==> config.mk <==
export PLATFORM = ihp-sg13g2
export DESIGN_NAME = spi_load_sequencer
export DESIGN_NICKNAME = d
export VERILOG_FILES = /design/src/rtl/spi_load_pkg.sv /design/src/rtl/spi_load_wdt.sv /design/src/rtl/spi_load_sequencer.sv
export SDC_FILE = /design/constraint.sdc
export NUM_CORES = 1
export LEC_CHECK = 0
export BUFFER_PORTS_ARGS = -buffer_cell sg13g2_buf_2
export CAP_MARGIN = 40
export CORE_MARGIN = 20
export CORE_UTILIZATION = 30
export CTS_BUF_LIST = sg13g2_buf_8
export DETAILED_ROUTE_END_ITERATION = 8
export HOLD_SLACK_MARGIN = 0.03
export PLACE_DENSITY = 0.45
export RECOVER_POWER = 25
export SYNTH_ARGS = -nofsm -noshare
export SYNTH_HDL_FRONTEND = slang
export SYNTH_SLANG_ARGS = --single-unit
==> constraint.sdc <==
create_clock -name clk -period 2.3 [get_ports clk]
set_input_delay 0.46 -clock clk [delete_from_list [all_inputs] [get_ports clk]]
set_output_delay 0.46 -clock clk [all_outputs]
set_load 0.01 [all_outputs]
==> src/rtl/spi_load_pkg.sv <==
`default_nettype none
// ============================================================================
// Module  : spi_load_pkg
// Purpose : Shared state encoding, error codes and SPI addressing constants.
// Rev     : 1.0
// ============================================================================
package spi_load_pkg;

  typedef enum logic [2:0] {
    ST_IDLE   = 3'd0,
    ST_CHECK  = 3'd1,
    ST_LRST   = 3'd2,
    ST_EN_QPI = 3'd3,
    ST_LOAD   = 3'd4,
    ST_FINISH = 3'd5
  } state_t;

  localparam logic [1:0] c_err_bad_cmd = 2'd0;
  localparam logic [1:0] c_err_abort   = 2'd1;
  localparam logic [1:0] c_err_count   = 2'd2;
  localparam logic [1:0] c_err_timeout = 2'd3;

  localparam logic [31:0] SPI_ADDR_SEG1 = 32'h0010_0000;
  localparam logic [31:0] NO_SPLIT      = 32'hFFFF_FFFF;

  // A segment covering zero or all words means the loader never re-addresses.
  function automatic logic [31:0] split_index(input logic [31:0] instr_words,
                                              input logic [31:0] seg0_words);
    if (seg0_words == 32'd0 || seg0_words == instr_words)
      return NO_SPLIT;
    return seg0_words;
  endfunction

endpackage
`default_nettype wire

==> src/rtl/spi_load_wdt.sv <==
`default_nettype none
// ============================================================================
// Module  : spi_load_wdt
// Purpose : Phase watchdog counter with synchronous clear, enable and expire.
// Rev     : 1.0
// ============================================================================
module spi_load_wdt #(
  parameter int unsigned CYCLES = 1048576
) (
  input  logic clk,
  input  logic rst_n,
  input  logic i_clr,
  input  logic i_en,
  output logic o_expired
);

  localparam int          c_w    = $clog2(CYCLES) + 1;
  localparam logic [c_w-1:0] c_last = c_w'(CYCLES - 1);

  logic [c_w-1:0] r_cnt;

  always_ff @(posedge clk or negedge rst_n) begin
    if (!rst_n) begin
      r_cnt <= '0;
    end else if (i_clr) begin
      r_cnt <= '0;
    end else if (i_en && r_cnt != c_last) begin
      r_cnt <= r_cnt + 1'b1;
    end
  end

  assign o_expired = i_en & ~i_clr & (r_cnt == c_last);

endmodule
`default_nettype wire

==> src/rtl/spi_load_sequencer.sv <==
`default_nettype none
// ============================================================================
// Module  : spi_load_sequencer
// Purpose : Sequences one program-load job through the negedge SPI loader.
//           Optional phase watchdog enabled by defining SPI_LOAD_WDT_EN.
// Rev     : 1.0
// ============================================================================
module spi_load_sequencer #(
  parameter int unsigned LDR_RST_CYC = 4,
  parameter int unsigned WDT_CYCLES  = 1048576
) (
  input  logic        clk,
  input  logic        rst_n,
  input  logic        cmd_valid,
  output logic        cmd_ready,
  input  logic [31:0] cmd_instr_words,
  input  logic [31:0] cmd_seg0_words,
  input  logic        cmd_use_qspi,
  input  logic        cmd_abort,
  output logic        loader_rst_n,
  output logic        start_spi,
  output logic        start_load,
  output logic [31:0] spi_addr_idx,
  output logic [31:0] instr_num,
  output logic        use_qspi,
  input  logic        ldr_setup_i,
  input  logic        rb_valid_i,
  input  logic        rb_ready_i,
  input  logic        fetch_en_i,
  output logic        busy,
  output logic        done,
  output logic        error,
  output logic [1:0]  err_code,
  output logic [31:0] words_sent
);

  import spi_load_pkg::*;

  localparam logic [31:0] c_rst_last = 32'(LDR_RST_CYC - 1);

  state_t      r_state;
  logic        r_rdy;
  logic [31:0] r_instr_words;
  logic [31:0] r_seg0_words;
  logic        r_qspi;
  logic [31:0] r_rst_cnt;

  logic w_accept;
  logic w_beat;
  logic w_active;
  logic w_kill;
  logic w_wdt_expired;

  assign cmd_ready = r_rdy & ~cmd_abort & (r_state == ST_IDLE);
  assign w_accept  = cmd_valid & cmd_ready;
  assign w_beat    = rb_valid_i & rb_ready_i;
  assign w_active  = (r_state == ST_CHECK) || (r_state == ST_LRST) ||
                     (r_state == ST_EN_QPI) || (r_state == ST_LOAD);
  assign w_kill    = w_active & (cmd_abort | w_wdt_expired);

`ifdef SPI_LOAD_WDT_EN
  logic w_wdt_clr;
  logic w_wdt_en;

  assign w_wdt_clr = ((r_state == ST_LRST) && (r_rst_cnt == c_rst_last)) ||
                     ((r_state == ST_EN_QPI) && ldr_setup_i) ||
                     ((r_state == ST_LOAD) && w_beat);
  assign w_wdt_en  = (r_state == ST_EN_QPI) || (r_state == ST_LOAD);

  spi_load_wdt #(
    .CYCLES (WDT_CYCLES)
  ) u_wdt (
    .clk       (clk),
    .rst_n     (rst_n),
    .i_clr     (w_wdt_clr),
    .i_en      (w_wdt_en),
    .o_expired (w_wdt_expired)
  );
`else
  logic [31:0] w_unused_wdt_cfg;
  assign w_unused_wdt_cfg = WDT_CYCLES;
  assign w_wdt_expired    = 1'b0;
`endif

  always_ff @(posedge clk or negedge rst_n) begin
    if (!rst_n) begin
      r_state       <= ST_IDLE;
      r_rdy         <= 1'b0;
      r_instr_words <= '0;
      r_seg0_words  <= '0;
      r_qspi        <= 1'b0;
      r_rst_cnt     <= '0;
      loader_rst_n  <= 1'b0;
      start_spi     <= 1'b0;
      start_load    <= 1'b0;
      spi_addr_idx  <= '0;
      instr_num     <= '0;
      use_qspi      <= 1'b0;
      busy          <= 1'b0;
      done          <= 1'b0;
      error         <= 1'b0;
      err_code      <= c_err_bad_cmd;
      words_sent    <= '0;
    end else if (w_kill) begin
      // Abort outranks every normal transition; the loader is held in reset.
      loader_rst_n <= 1'b0;
      start_spi    <= 1'b0;
      start_load   <= 1'b0;
      error        <= 1'b1;
      err_code     <= cmd_abort ? c_err_abort : c_err_timeout;
      busy         <= 1'b0;
      r_state      <= ST_IDLE;
    end else begin
      case (r_state)
        ST_IDLE: begin
          r_rdy <= 1'b1;
          if (w_accept) begin
            r_instr_words <= cmd_instr_words;
            r_seg0_words  <= cmd_seg0_words;
            r_qspi        <= cmd_use_qspi;
            done          <= 1'b0;
            error         <= 1'b0;
            words_sent    <= '0;
            busy          <= 1'b1;
            r_rdy         <= 1'b0;
            r_state       <= ST_CHECK;
          end
        end
        ST_CHECK: begin
          if (r_instr_words == 32'd0 || r_seg0_words > r_instr_words) begin
            error    <= 1'b1;
            err_code <= c_err_bad_cmd;
            busy     <= 1'b0;
            r_state  <= ST_IDLE;
          end else begin
            instr_num    <= r_instr_words + 32'd1;
            spi_addr_idx <= split_index(r_instr_words, r_seg0_words);
            use_qspi     <= r_qspi;
            loader_rst_n <= 1'b0;
            r_rst_cnt    <= '0;
            r_state      <= ST_LRST;
          end
        end
        ST_LRST: begin
          if (r_rst_cnt == c_rst_last) begin
            loader_rst_n <= 1'b1;
            r_state      <= ST_EN_QPI;
          end else begin
            r_rst_cnt <= r_rst_cnt + 32'd1;
          end
        end
        ST_EN_QPI: begin
          start_spi <= 1'b1;
          if (ldr_setup_i) begin
            start_load <= 1'b1;
            r_state    <= ST_LOAD;
          end
        end
        ST_LOAD: begin
          if (w_beat && words_sent != 32'hFFFF_FFFF)
            words_sent <= words_sent + 32'd1;
          if (fetch_en_i)
            r_state <= ST_FINISH;
        end
        ST_FINISH: begin
          // loader_rst_n stays high so the loader keeps fetch_enable asserted.
          if (words_sent == r_instr_words) begin
            done <= 1'b1;
          end else begin
            error    <= 1'b1;
            err_code <= c_err_count;
          end
          start_spi  <= 1'b0;
          start_load <= 1'b0;
          busy       <= 1'b0;
          r_state    <= ST_IDLE;
        end
        default: r_state <= ST_IDLE;
      endcase
    end
  end

endmodule
`default_nettype wire
==> ihp-sg13g2_excerpts/config.mk <==
# Excerpt of ihp-sg13g2/config.mk
# The design's config.mk overrides what is set with ?=.
export DONT_USE_CELLS += \
sg13g2_lgcp_1 \
sg13g2_sighold \
sg13g2_slgcp_1 \
sg13g2_dfrbp_2
export MIN_ROUTING_LAYER    ?= Metal2
export MAX_ROUTING_LAYER    ?= Metal5
==> ihp-sg13g2_excerpts/tech.lef <==
# Excerpt of ihp-sg13g2/lef/sg13g2_tech.lef
LAYER Metal1
  TYPE ROUTING ;
  DIRECTION HORIZONTAL ;
  PITCH 0.42 ;
  WIDTH 0.16 ;
END Metal1
LAYER Metal2
  TYPE ROUTING ;
  DIRECTION VERTICAL ;
  PITCH 0.48 ;
  WIDTH 0.20 ;
END Metal2
LAYER Metal3
  TYPE ROUTING ;
  DIRECTION HORIZONTAL ;
  PITCH 0.42 ;
  WIDTH 0.20 ;
END Metal3
LAYER Metal4
  TYPE ROUTING ;
  DIRECTION VERTICAL ;
  PITCH 0.48 ;
  WIDTH 0.20 ;
END Metal4
LAYER Metal5
  TYPE ROUTING ;
  DIRECTION HORIZONTAL ;
  PITCH 0.42 ;
  WIDTH 0.20 ;
END Metal5
# Excerpt of ihp-sg13g2/lef/sg13g2_stdcell.lef
SITE CoreSite
  CLASS CORE ;
  SIZE 0.48 BY 3.78 ;
END CoreSite
==> ihp-sg13g2_excerpts/setRC.tcl <==
# Excerpt of ihp-sg13g2/setRC.tcl
# Resistance in kohm and capacitance in pF, per um of wire. Final timing uses extracted values instead.
set_layer_rc -layer Metal2 -resistance 2.53519E-03 -capacitance 1.69121E-04
set_layer_rc -layer Metal3 -resistance 1.54329E-03 -capacitance 1.82832E-04
set_layer_rc -layer Metal4 -resistance 6.31424E-04 -capacitance 1.66454E-04
set_layer_rc -layer Metal5 -resistance 6.84051E-04 -capacitance 8.57431E-05
set_wire_rc -signal -resistance 2.07259E-03 -capacitance 1.73072E-04
set_wire_rc -clock -resistance 2.48603E-03 -capacitance 1.44812E-04
==> ihp-sg13g2_excerpts/cells.lib <==
/* An excerpt, not the whole library; the values are those that the flow read. Cells: for some kinds
   of gate, the type with the most total area after synthesis (run 1). It also covers part of the
   worst setup path after layout (run 1). Some of that path's arcs have their delay table, in full.
   Further tables are examples, with their first few index points only. Everything else is left out.
   */
/* ihp-sg13g2/lib/sg13g2_stdcell_typ_1p20V_25C.lib */
library (sg13g2_stdcell_typ_1p20V_25C) {
  delay_model : table_lookup;
  capacitive_load_unit (1,pf);
  leakage_power_unit : "1pW";
  time_unit : "1ns";
  voltage_unit : "1V";
  input_threshold_pct_fall : 50;
  input_threshold_pct_rise : 50;
  nom_temperature : 25;
  nom_voltage : 1.2;
  output_threshold_pct_fall : 50;
  output_threshold_pct_rise : 50;
  slew_lower_threshold_pct_fall : 20;
  slew_lower_threshold_pct_rise : 20;
  slew_upper_threshold_pct_fall : 80;
  slew_upper_threshold_pct_rise : 80;
  operating_conditions (sg13g2_stdcell_typ_1p20V_25C) {
    process : 1;
    temperature : 25;
    voltage : 1.2;
  }
  lu_table_template (TIMING_DELAY_7x7ds1) {
    variable_1 : input_net_transition;
    variable_2 : total_output_net_capacitance;
  }
  power_lut_template (passive_POWER_7x1ds1) {
    variable_1 : input_transition_time;
  }
  cell (sg13g2_a21oi_1) {
    area : 9.072;
    cell_leakage_power : 114.477;
    pin (Y) {
      direction : "output";
      function : "!((A1*A2)+B1)";
      max_capacitance : 0.3;
    }
    pin (A1) {
      direction : "input";
      capacitance : 0.00301392;
      rise_capacitance : 0.00298592;
      fall_capacitance : 0.00304192;
    }
    pin (A2) {
      direction : "input";
      capacitance : 0.00304949;
      rise_capacitance : 0.00309582;
      fall_capacitance : 0.00300316;
    }
    pin (B1) {
      direction : "input";
      capacitance : 0.00287829;
      rise_capacitance : 0.0029488;
      fall_capacitance : 0.00280779;
    }
  }
  cell (sg13g2_dfrbpq_1) {
    area : 48.9888;
    cell_leakage_power : 510.516;
    pin (Q) {
      direction : "output";
      function : "IQ";
      max_capacitance : 0.3;
    }
    pin (CLK) {
      direction : "input";
      capacitance : 0.00276968;
      rise_capacitance : 0.00296935;
      fall_capacitance : 0.00253673;
      internal_power () {
        rise_power (passive_POWER_7x1ds1) {
          index_1 ("0.0186, 0.0966, 0.174");
          values ( \
            "0.0110468, 0.0106605, 0.0106869" \
          );
        }
      }
    }
    pin (D) {
      direction : "input";
      capacitance : 0.00141962;
      rise_capacitance : 0.00140953;
      fall_capacitance : 0.00142972;
    }
    pin (RESET_B) {
      direction : "input";
      capacitance : 0.00508666;
      rise_capacitance : 0.00509659;
      fall_capacitance : 0.00507838;
    }
    ff (IQ,IQN) {
      clear : "RESET_B'";
      clocked_on : "CLK";
      next_state : "D";
    }
  }
  cell (sg13g2_mux2_1) {
    area : 18.144;
    cell_leakage_power : 246.339;
    pin (X) {
      direction : "output";
      function : "(!S*A0)+(S*A1)";
      max_capacitance : 0.3;
    }
    pin (A0) {
      direction : "input";
      capacitance : 0.00278055;
      rise_capacitance : 0.00282301;
      fall_capacitance : 0.00273808;
    }
    pin (A1) {
      direction : "input";
      capacitance : 0.00288461;
      rise_capacitance : 0.0029269;
      fall_capacitance : 0.00284232;
    }
    pin (S) {
      direction : "input";
      capacitance : 0.00505031;
      rise_capacitance : 0.00509659;
      fall_capacitance : 0.00500403;
    }
  }
  cell (sg13g2_nand4_1) {
    area : 10.8864;
    pin (Y) {
      direction : "output";
      function : "!(A*B*C*D)";
      max_capacitance : 0.3;
      timing () {
        related_pin : "D";
        timing_sense : negative_unate;
        timing_type : combinational;
        cell_fall (TIMING_DELAY_7x7ds1) {
          index_1 ("0.0186, 0.0966, 0.174, 0.3294, 0.6408, 1.263, 2.5074");
          index_2 ("0.001, 0.0234, 0.039, 0.0648, 0.108, 0.18, 0.3");
          values ( \
            "0.0829563, 0.26089, 0.383439, 0.585524, 0.924268, 1.4886, 2.429", \
            "0.108794, 0.289985, 0.412895, 0.615797, 0.954387, 1.51909, 2.45905", \
            "0.1265, 0.313436, 0.436884, 0.639755, 0.978807, 1.54337, 2.48389", \
            "0.15249, 0.354015, 0.480567, 0.684932, 1.02435, 1.58912, 2.53059", \
            "0.187634, 0.422377, 0.557601, 0.77073, 1.11463, 1.68012, 2.62139", \
            "0.228723, 0.531543, 0.685669, 0.918641, 1.28188, 1.86062, 2.80524", \
            "0.284925, 0.693449, 0.885356, 1.15815, 1.56272, 2.18255, 3.1595" \
          );
        }
      }
    }
    pin (A) {
      direction : "input";
      capacitance : 0.00287103;
      rise_capacitance : 0.00290247;
      fall_capacitance : 0.00283958;
    }
    pin (B) {
      direction : "input";
      capacitance : 0.00301034;
      rise_capacitance : 0.00310698;
      fall_capacitance : 0.00291369;
    }
    pin (C) {
      direction : "input";
      capacitance : 0.00302907;
      rise_capacitance : 0.00313842;
      fall_capacitance : 0.00291972;
    }
    pin (D) {
      direction : "input";
      capacitance : 0.00299934;
      rise_capacitance : 0.00312127;
      fall_capacitance : 0.00287742;
    }
  }
  cell (sg13g2_nor2b_2) {
    area : 12.7008;
    pin (Y) {
      direction : "output";
      function : "!(A+!B_N)";
      max_capacitance : 0.6;
      timing () {
        related_pin : "B_N";
        timing_sense : positive_unate;
        timing_type : combinational;
        cell_rise (TIMING_DELAY_7x7ds1) {
          index_1 ("0.0186, 0.0966, 0.174, 0.3294, 0.6408, 1.263, 2.5074");
          index_2 ("0.001, 0.0468, 0.078, 0.1296, 0.216, 0.36, 0.6");
          values ( \
            "0.0785573, 0.213982, 0.30378, 0.452294, 0.700361, 1.11411, 1.80351", \
            "0.116584, 0.252127, 0.34221, 0.490906, 0.739416, 1.15316, 1.84362", \
            "0.14183, 0.278166, 0.368214, 0.51686, 0.765546, 1.17908, 1.86885", \
            "0.178896, 0.316831, 0.406917, 0.555457, 0.803968, 1.21797, 1.90772", \
            "0.230183, 0.372619, 0.462722, 0.611102, 0.859727, 1.27363, 1.96328", \
            "0.299348, 0.451771, 0.541562, 0.690273, 0.938432, 1.35275, 2.04218", \
            "0.39223, 0.563752, 0.653312, 0.801278, 1.05065, 1.46385, 2.15312" \
          );
        }
      }
    }
    pin (A) {
      direction : "input";
      capacitance : 0.00567165;
      rise_capacitance : 0.00582798;
      fall_capacitance : 0.00551533;
    }
    pin (B_N) {
      direction : "input";
      capacitance : 0.00268047;
      rise_capacitance : 0.00272502;
      fall_capacitance : 0.00263592;
    }
  }
  cell (sg13g2_o21ai_1) {
    area : 9.072;
    cell_leakage_power : 126.64;
    pin (Y) {
      direction : "output";
      function : "!((A1+A2)*B1)";
      max_capacitance : 0.3;
    }
    pin (A1) {
      direction : "input";
      capacitance : 0.00337155;
      rise_capacitance : 0.00346418;
      fall_capacitance : 0.00327892;
    }
    pin (A2) {
      direction : "input";
      capacitance : 0.0033406;
      rise_capacitance : 0.00352754;
      fall_capacitance : 0.00315366;
    }
    pin (B1) {
      direction : "input";
      capacitance : 0.00320963;
      rise_capacitance : 0.00329962;
      fall_capacitance : 0.00311964;
    }
  }
}
-- Use of the excerpt's cells after synthesis (run 1)
- cells by type (library cell ; number ; area (sq um)):
    dfrbpq_1 ; 206 ; 10091.7
    mux2_1 ; 133 ; 2413.2
    o21ai_1 ; 102 ; 925.3
    a21oi_1 ; 72 ; 653.2
    nand4_1 ; 34 ; 370.1
    nor2b_2 ; 3 ; 38.1
    other types (30) ; 695 ; 7191.7
    total ; 1245 ; 21683.3

-- Worst setup path after layout (run 1), arc by arc
Extracted parasitics: loads include the wires, and delays are computed at the effective capacitance, not at the whole load.
- path type: register -> register
- clock arrival at the launching flip-flop: 0.2803 ns
- arc by arc (library cell ; pins ; transitions ; wire delay to the input (ns) ; input transition (ns) ; fanout ; load capacitance (pF) ; arc delay (ns) ; output arrival (ns)):
    dfrbpq_1 ; CLK to Q ; rise to rise ; 0.0000 ; 0.0366 ; 8 ; 0.0530 ; 0.3123 ; 0.5926
    xnor2_1 ; A to Y ; rise to rise ; 0.0008 ; 0.2191 ; 1 ; 0.0044 ; 0.1448 ; 0.7382
    nand4_1 ; D to Y ; rise to fall ; 0.0001 ; 0.0858 ; 1 ; 0.0035 ; 0.1254 ; 0.8637
    nor4_1 ; D to Y ; fall to rise ; 0.0000 ; 0.0828 ; 1 ; 0.0072 ; 0.1656 ; 1.0293
    and3_1 ; C to X ; rise to rise ; 0.0001 ; 0.1787 ; 5 ; 0.0217 ; 0.2251 ; 1.2545
    nor2b_2 ; B_N to Y ; rise to rise ; 0.0003 ; 0.1046 ; 1 ; 0.0051 ; 0.1314 ; 1.3862
    a221oi_1 ; A2 to Y ; rise to fall ; 0.0000 ; 0.0526 ; 2 ; 0.0088 ; 0.1050 ; 1.4914
    o21ai_1 ; A2 to Y ; fall to rise ; 0.0001 ; 0.1017 ; 2 ; 0.0154 ; 0.1955 ; 1.6869
    buf_2 ; A to X ; rise to rise ; 0.0001 ; 0.1855 ; 8 ; 0.0517 ; 0.1996 ; 1.8867
    buf_1 ; A to X ; rise to rise ; 0.0010 ; 0.1131 ; 6 ; 0.0375 ; 0.1930 ; 2.0807
    mux2_1 ; S to X ; rise to fall ; 0.0004 ; 0.1584 ; 1 ; 0.0045 ; 0.1993 ; 2.2803
- arrival: 2.2804 ns
- data required time: 2.4638 ns
- path slack: 0.1834 ns

==> impl_results.md, run 1 <==
* Finish-stage setup viols at 0
* R2r worst-path depth at 10
* Port Buffer Count at 178
* DR WL/cell at 37.2 um
* Vias in the first global route at 9,845
* CTS Buffer Depth at 3
* CTS sink cnt at 206
* Max-Cap Viols at 0
* Share of post-route cells with drive strength above 1 at 15.4%
* CTS Hold Bufs at 0
* WHS Endpoint: busy$_DFFE_PN0P_
* Via count at 9,515
* First-pass GRT wire length at 78.6 mm
* WL final at 54.5 mm
* Leading area contributor after synthesis: dfrbpq_1
* Post-Synthesis Cells at 1,245
* Hold_sp: busy$_DFFE_PN0P_
* Synth warn at 1
* CP top delay family: simple AND/OR/NAND/NOR gates
* PwrDens at 605 mW/mm^2
* FF-to-FF Start: r_instr_words[17]$_DFFE_PN0P_
* Final instance area at 0.0234 sq mm
* DIE HEIGHT at 309 um
* Total GRT Usage at 7.36%
* R2R Setup Slk at 0.18 ns
* Max VDD drop at 5.99 mV
* Largest incremental delay on the critical path at 0.31 ns
* Routed Antenna Nets at 0
* Antenna cells at 0
* Critical path capture point type: flop
* CTS tree: done
* Part of the power in the clock network at 14.2%
* Crit path buf inv count at 2
* Fmax at 472 MHz
* Setup_tns at 0 ns
* Sw Share at 29.5%
* Gate power share at 31.3%
* Relative slew slack at 85.3%
* Final Skew at 0.0111 ns
* Mapped Nets at 1,318
* Std cell rows at 70
* CP max-delay cell: dfrbpq_1
* Max FO, Critical Path at 8
* Leakage at 3070 nW
* Synth top area share at 46.5%
* Critical path class: reg2reg
* # nets final at 1,537
* Worst EP required at 2.46 ns
* Fillers at 4,703
* Pre-antenna DRT Iters at 5
* Layout area overhead at 8.12%
* Area of the multi-input gates at 0.00954 sq mm
* Initial Util at 30.5%
* Syn Area/Cell at 17.4 sq um
* FF-to-FF End: instr_num[18]$_DFFE_PN0P_
* TAP cells at 0
* Internal cell power at 0.0100 W
* Switching power at 0.00419 W
* Fin. max-slew vios at 0
* Gpl congestion at 0.522
* Reg power frac at 54.5%
* Arr. time, crit path at 2.28 ns
* Worst-path clk slew at 0.04 ns
* H-tree levels at 2
* Seq cells post-synth at 206
* Clock root cell: buf_8
* Post-layout min period at 2.12 ns
* Synth top area cells: dfrbpq_1, mux2_1, o21ai_1
* RSZ-0062 raised after global routing: false
* Core outline area at 0.0710 sq mm
* Largest net degree at the start of global routing at 9
* Worst Hold Class: reg2reg
* Drt first-iter violations at 511
* Residual DRC at 0
* Max-fanout violation count at 0
* Cts bufs inserted at 31
* Post-CTS setup buffers at 0
* Width of the chip at 309 um
* FF/Latch Area at 0.0101 sq mm
* Io pins at 179
* Post-synthesis sequential area ratio at 46.5%
* Vias/cell at 6.49
* Hold Path Depth at 2
* Initial antenna violation count at 0
* Crit path cell chain: xnor2_1 > nand4_1 > nor4_1 > and3_1 > nor2b_2 > a221oi_1 > o21ai_1 > buf_2 > buf_1 > mux2_1
* CP startpoint kind: flop
* DIE AREA at 0.0954 sq mm
* Cell variety after synth at 36
* Tcrit/Tclk final at 92.0%
* Final HPWL DP at 44.3 mm
* Final hold vios at 0
* Status: finished clean
* Placement-stage cell area at 0.0227 sq mm
* Clock Latency Late Sink at 0.28 ns
* Total congestion overflow at 0
* Slew @ Worst Pin at 0.370 ns
* Resize count post-CTS at 0
* Post-Syn Area at 0.0217 sq mm
[cells by family after synthesis]
family | share of synthesized area [%]
buf+inv | 9.45
flops | 46.5
compound gates | 9.01
mux | 11.1
xor+xnor | 5.49
simple gates | 18.4
[cells in the mapped netlist, drive strengths merged]
library cell / number
nor4: 36
o21ai: 102
buf: 136
xor2: 45
nand4: 34
nor2b: 30
nand2: 63
nor3: 28
nand3b: 4
mux2: 133
nor2: 67
or4: 3
a22oi: 16
xnor2: 37
and3: 10
and2: 27
nand3: 41
dfrbpq: 206
or3: 2
a21oi: 72
a21o: 9
and4: 14
or2: 9
inv: 54
nand2b: 61
a221oi: 6
[sequential cells by signal, summed over array words and instances, names as in the netlist, 2 cells and up]
register	count
err_code	2
instr_num	32
r_instr_words	32
r_rst_cnt	32
r_seg0_words	32
r_state	3
spi_addr_idx	32
words_sent	32
[placed cells by master (no fill, tap or decap)]
| cell | Yosys | final |
|---|---|---|
| dfrbpq_1 | 206 | 206 |
| buf_2 | 34 | 175 |
| buf_1 | 60 | 141 |
| mux2_1 | 133 | 133 |
| o21ai_1 | 102 | 102 |
| a21oi_1 | 72 | 72 |
| nor2_1 | 65 | 65 |
| nand2_1 | 63 | 63 |
| nand2b_1 | 61 | 61 |
| inv_1 | 54 | 56 |
| xor2_1 | 45 | 45 |
| nand3_1 | 41 | 41 |
| xnor2_1 | 37 | 37 |
| buf_8 | 17 | 36 |
| nor4_1 | 35 | 35 |
| nand4_1 | 34 | 34 |
| and2_1 | 27 | 27 |
| nor2b_1 | 27 | 27 |
| nor3_1 | 25 | 25 |
| a22oi_1 | 16 | 16 |
| and4_1 | 13 | 13 |
| a21o_1 | 9 | 9 |
| or2_1 | 9 | 9 |
| and3_1 | 8 | 8 |
| a221oi_1 | 6 | 6 |
| nand3b_1 | 4 | 4 |
| or4_1 | 3 | 3 |
| nor3_2 | 3 | 3 |
| nor2b_2 | 3 | 3 |
| buf_4 | 17 | 3 |
| or3_1 | 2 | 2 |
| nor2_2 | 2 | 2 |
| and3_2 | 2 | 2 |
| nor4_2 | 1 | 1 |
| and4_2 | 1 | 1 |
[routing by layer]
layer	GRT usage [%]	routed length [um]	vias to the layer above
Metal5	0	61	-
Metal4	0.0583	839	6
Metal3	12.5	25700	150
Metal2	17.4	27900	4489
Metal1	-	-	4870
[how the worst max path moves through the flow]
stage | slack, ns | to | startpoint | cells past startpoint
3_5_place_dp | 0.22 | instr_num[24]$_DFFE_PN0P_ | r_instr_words[17]$_DFFE_PN0P_ | 10
3_3_place_gp | 0.25 | instr_num[31]$_DFFE_PN0P_ | r_instr_words[1]$_DFFE_PN0P_ | 8
2_1_floorplan | 0.50 | instr_num[0]$_DFFE_PN0P_ | r_instr_words[29]$_DFFE_PN0P_ | 14
5_1_grt | 0.02 | instr_num[23]$_DFFE_PN0P_ | r_instr_words[17]$_DFFE_PN0P_ | 10
4_1_cts | 0.21 | instr_num[18]$_DFFE_PN0P_ | r_instr_words[17]$_DFFE_PN0P_ | 10
6_report | 0.18 | instr_num[18]$_DFFE_PN0P_ | r_instr_words[17]$_DFFE_PN0P_ | 10
[cell type report]
cell class              count  share of cell area [%]
clock buffers              33                    3.32
clock inverters             2                  0.0464
inverters                  54                    1.25
multi-input cells         849                    40.7
flip-flops and latches    206                    43.0
repair buffers            322                    11.6
[through the flow]
step                      util (%)  power [W]  cells  hold WS, ns  setup slack, ns
after detailed placement      32.0     0.0123   1431        0.296            0.221
after global placement        32.0     0.0123   1431        0.296            0.252
final                         33.0     0.0142   1466        0.302            0.183
after floorplan                  -     0.0110   1245        0.280            0.501
after global routing          33.0     0.0150   1466        0.316           0.0248
after CTS                     33.1     0.0143   1466        0.308            0.207
[power by group through the flow]
stage                     Sequential (W)  Clock (W)  Combinational [W]
after CTS                        0.00779    0.00204            0.00451
after global placement           0.00782          0            0.00452
after floorplan                  0.00727          0            0.00370
after global routing             0.00793    0.00218            0.00491
after detailed placement         0.00783          0            0.00449
final                            0.00774    0.00201            0.00444
[worst min-delay path, delay by kind of cell, from the launching register on]
family | cells | cell delay [ns]
flops | 1 | 0.18
compound gates | 1 | 0.05
buf+inv | 1 | 0.04
Note: power is estimated with default switching activity, not from simulation.
==> run 2, diff against run 1 <==
- CTS_BUF_LIST: sg13g2_buf_8 -> sg13g2_buf_8 sg13g2_buf_16
- SKIP_LAST_GASP: unset -> 1
- SYNTH_HIERARCHICAL: unset -> 1
==> run 2 against run 1 <==
  * Area after synthesis did not move
  * Maximum frequency rose by 0.32%
  * Wire length rose by 0.11%
  * Critical path depth did not move
  * Largest cell class unchanged
==> impl_results.md, run 2 <==
* Dpl cells at 1,431 (unchanged)
* R2r worst-path depth at 10 (unchanged)
* Status: finished clean
* Drt first-iter violations at 522 (+2.2%)
* Arr. time, crit path at 2.30 ns (+0.02 ns)
* Grt Metal4 use at 0.0583% (unchanged)
* Leading area contributor after synthesis: dfrbpq_1
* Clock root cell: buf_8
* DR WL/cell at 37.2 um (+0.18%)
* Worst Hold Class: reg2reg
* Post-synthesis mux area share at 11.1% (unchanged)
* DIE HEIGHT at 309 um (unchanged)
* End of the critical path: instr_num[18]$_DFFE_PN0P_
* Internal cell power at 0.0109 W (+8.8%)
* Metal3 Usage GRT at 12.4% (-0.032 points)
* H-tree levels at 2 (unchanged)
* Post-synthesis sequential area ratio at 46.5% (unchanged)
* Critical path class: reg2reg
* Fin. max-slew vios at 0 (unchanged)
* CTS sink cnt at 206 (unchanged)
* Max VDD drop at 5.02 mV (-16%)
* XOR/XNOR Fraction of Synth Area at 5.49% (unchanged)
* Max FO, Critical Path at 8 (unchanged)
* Cell variety after synth at 36 (unchanged)
* Seq cells post-synth at 206 (unchanged)
* Switching power at 0.00434 W (+3.5%)
* Most frequent cells in the layout: dfrbpq_1, buf_2, mux2_1
* Main combinational cell family by area after synthesis: simple AND/OR/NAND/NOR gates
* Total power draw at 0.0152 W (+7.3%)
* RSZ-0062 raised after global routing: false
* Largest net degree at the start of global routing at 9 (unchanged)
* Most common cell after layout, fill and taps aside: dfrbpq_1
* Max-Cap Viols at 0 (unchanged)
* Clock Latency Late Sink at 0.31 ns (+0.03 ns)
* Fin util at 33.9% (+0.88 points)
* Placement-stage cell area at 0.0227 sq mm (unchanged)
* Vias in the first global route at 9,842 (-0.030%)
* Post-Synthesis Cells at 1,245 (unchanged)
* Final cell count without fillers at 1,465 (-0.068%)
* Tcrit/Tclk final at 91.7% (-0.29 points)
* Synth top area share at 46.5% (unchanged)
* Pre-antenna DRT Iters at 5 (unchanged)
* Synth top area cells: dfrbpq_1, mux2_1, o21ai_1
* Finish-stage setup viols at 0 (unchanged)
* Mapped Nets at 1,318 (unchanged)
* Resize count post-CTS at 0 (unchanged)
* Crit path cell chain: xnor2_1 > nand4_1 > nor4_1 > and3_1 > nor2b_2 > a221oi_1 > o21ai_1 > buf_2 > buf_1 > mux2_1
* CP Launch Point: r_instr_words[17]$_DFFE_PN0P_
* Complex-gate fraction of the synthesized area at 9.01% (unchanged)
* Worst EP required at 2.49 ns (+0.03 ns)
* Part of the power in the clock network at 19.8% (+5.6 points)
* DIE AREA at 0.0954 sq mm (unchanged)
* Largest incremental delay on the critical path at 0.31 ns (about the same)
* Antenna cells at 0 (unchanged)
* Final HPWL DP at 44.3 mm (unchanged)
* CTS Hold Bufs at 0 (unchanged)
* CTS tree: done
* Cts bufs inserted at 31 (unchanged)
* Via count at 9,475 (-0.42%)
* Gate power share at 29.3% (-2.0 points)
* Reg power frac at 50.9% (-3.6 points)
* Std cell rows at 70 (unchanged)
* Initial Util at 30.5% (unchanged)
* Final Skew at 0.0134 ns (+0.00229 ns)
* Post-synth top flop: dfrbpq_1
* Width of the chip at 309 um (unchanged)
* Slew @ Worst Pin at 0.369 ns (-0.000513 ns)
* Final hold vios at 0 (unchanged)
* Metal2 Use GR at 17.4% (about the same)
* Io pins at 179 (unchanged)
* PwrDens at 632 mW/mm^2 (+4.5%)
* Residual DRC at 0 (unchanged)
* FF-to-FF End: instr_num[18]$_DFFE_PN0P_
* Core outline area at 0.0710 sq mm (unchanged)
* Setup_tns at 0 ns (unchanged)
* Share of post-route cells with drive strength above 1 at 16.2% (+0.76 points)
* Post-CTS setup buffers at 0 (unchanged)
* TAP cells at 0 (unchanged)
* Vias/cell at 6.47 (-0.35%)
* Final instance area at 0.0241 sq mm (+2.7%)
* Layout area overhead at 11.0%
* Synth warn at 3 (+2)
* Max-fanout violation count at 0 (unchanged)
* Port Buffer Count at 178 (unchanged)
* Worst-path clk slew at 0.03 ns (about the same)
* Critical path capture point type: flop
* Post-Syn Area at 0.0217 sq mm (unchanged)
* CP startpoint kind: flop
* Busiest metal layer after global routing: Metal2
* Simple-gate share of the synthesized area at 18.4% (unchanged)
* Total congestion overflow at 0 (unchanged)
* R2R Setup Slk at 0.19 ns (about the same)
* Post-layout min period at 2.11 ns (-0.00671 ns)
* Relative slew slack at 85.3% (about the same)
* Initial antenna violation count at 0 (unchanged)
* CTS Buffer Depth at 3 (unchanged)
* Syn Area/Cell at 17.4 sq um (unchanged)
* # nets final at 1,537 (unchanged)
* FF-to-FF Start: r_instr_words[17]$_DFFE_PN0P_
* Routed Antenna Nets at 0 (unchanged)
* Fmax at 474 MHz (+0.32%)
* Leakage at 3050 nW (-0.55%)
* Gpl congestion at 0.522 (unchanged)
* WL final at 54.6 mm (+0.11%)
* CP max-delay cell: dfrbpq_1
* Sw Share at 28.5% (-1.0 points)
* Synth cell count leaders: dfrbpq_1, mux2_1, o21ai_1
* Top-count cell post-synth: dfrbpq_1
* Total GRT Usage at 7.35% (-0.0080 points)
* First-pass GRT wire length at 78.5 mm (-0.14%)
run 2: cell counts after synthesis:
Identical to the previous run, type by type.
run 2: layout make-up:
type                            count  area (sq um)
Inverter                           54           294
Fill cell                        4649         46900
Sequential cell                   206         10100
Clock buffer                       33          1390
Multi-Input combinational cell    849          9540
Clock inverter                      1          7.26
Timing Repair Buffer              322          2740
run 2: power by group through the flow:
| stage | combinational, W | clock (W) | sequential [W] |
|---|---|---|---|
| 6_report | 0.00446 | 0.00301 | 0.00775 |
| 5_1_grt | 0.00493 | 0.00318 | 0.00794 |
| 4_1_cts | 0.00451 | 0.00305 | 0.00780 |
| 3_5_place_dp | 0.00449 | 0 | 0.00783 |
| 3_3_place_gp | 0.00452 | 0 | 0.00782 |
| 2_1_floorplan | 0.00370 | 0 | 0.00727 |
run 2: worst min-delay path by stage:
stage	startpoint	endpoint	slack (ns)	cells past startpoint
2_1_floorplan	r_rst_cnt[1]$_DFFE_PN0P_	r_rst_cnt[1]$_DFFE_PN0P_	0.28	2
3_3_place_gp	busy$_DFFE_PN0P_	busy$_DFFE_PN0P_	0.30	2
3_5_place_dp	busy$_DFFE_PN0P_	busy$_DFFE_PN0P_	0.30	2
4_1_cts	busy$_DFFE_PN0P_	busy$_DFFE_PN0P_	0.31	2
5_1_grt	cmd_seg0_words[19]	r_seg0_words[19]$_DFFE_PN0P_	0.30	2
6_report	busy$_DFFE_PN0P_	busy$_DFFE_PN0P_	0.30	2
run 2: stage by stage:
stage	hold WS, ns	setup slack [ns]
after floorplan	0.280	0.501
after global placement	0.296	0.252
after global routing	0.300	0.0263
final	0.304	0.190
after CTS	0.306	0.209
after detailed placement	0.296	0.221
run 2: critical path: cells and delay by family (launching register included):
family	cells	cell delay [ns]
AND/OR/NAND/NOR	4	0.65
buffers and inverters	2	0.39
flip-flops	1	0.31
AO/OA/AOI/OAI	2	0.31
multiplexers	1	0.20
XOR/XNOR	1	0.15
run 2: metal layers:
metal	routed length [um]	part of all wire, %
Metal3	25500	47
Metal5	66	0.12
Metal2	27900	51
Metal4	1080	2.0
run 2: cells by family after synthesis:
group | after synthesis
and+or+nand+nor | 429
DFF | 206
AOI/OAI and AO/OA | 205
buffers and inverters | 190
muxes | 133
xor gates and xnor gates | 82
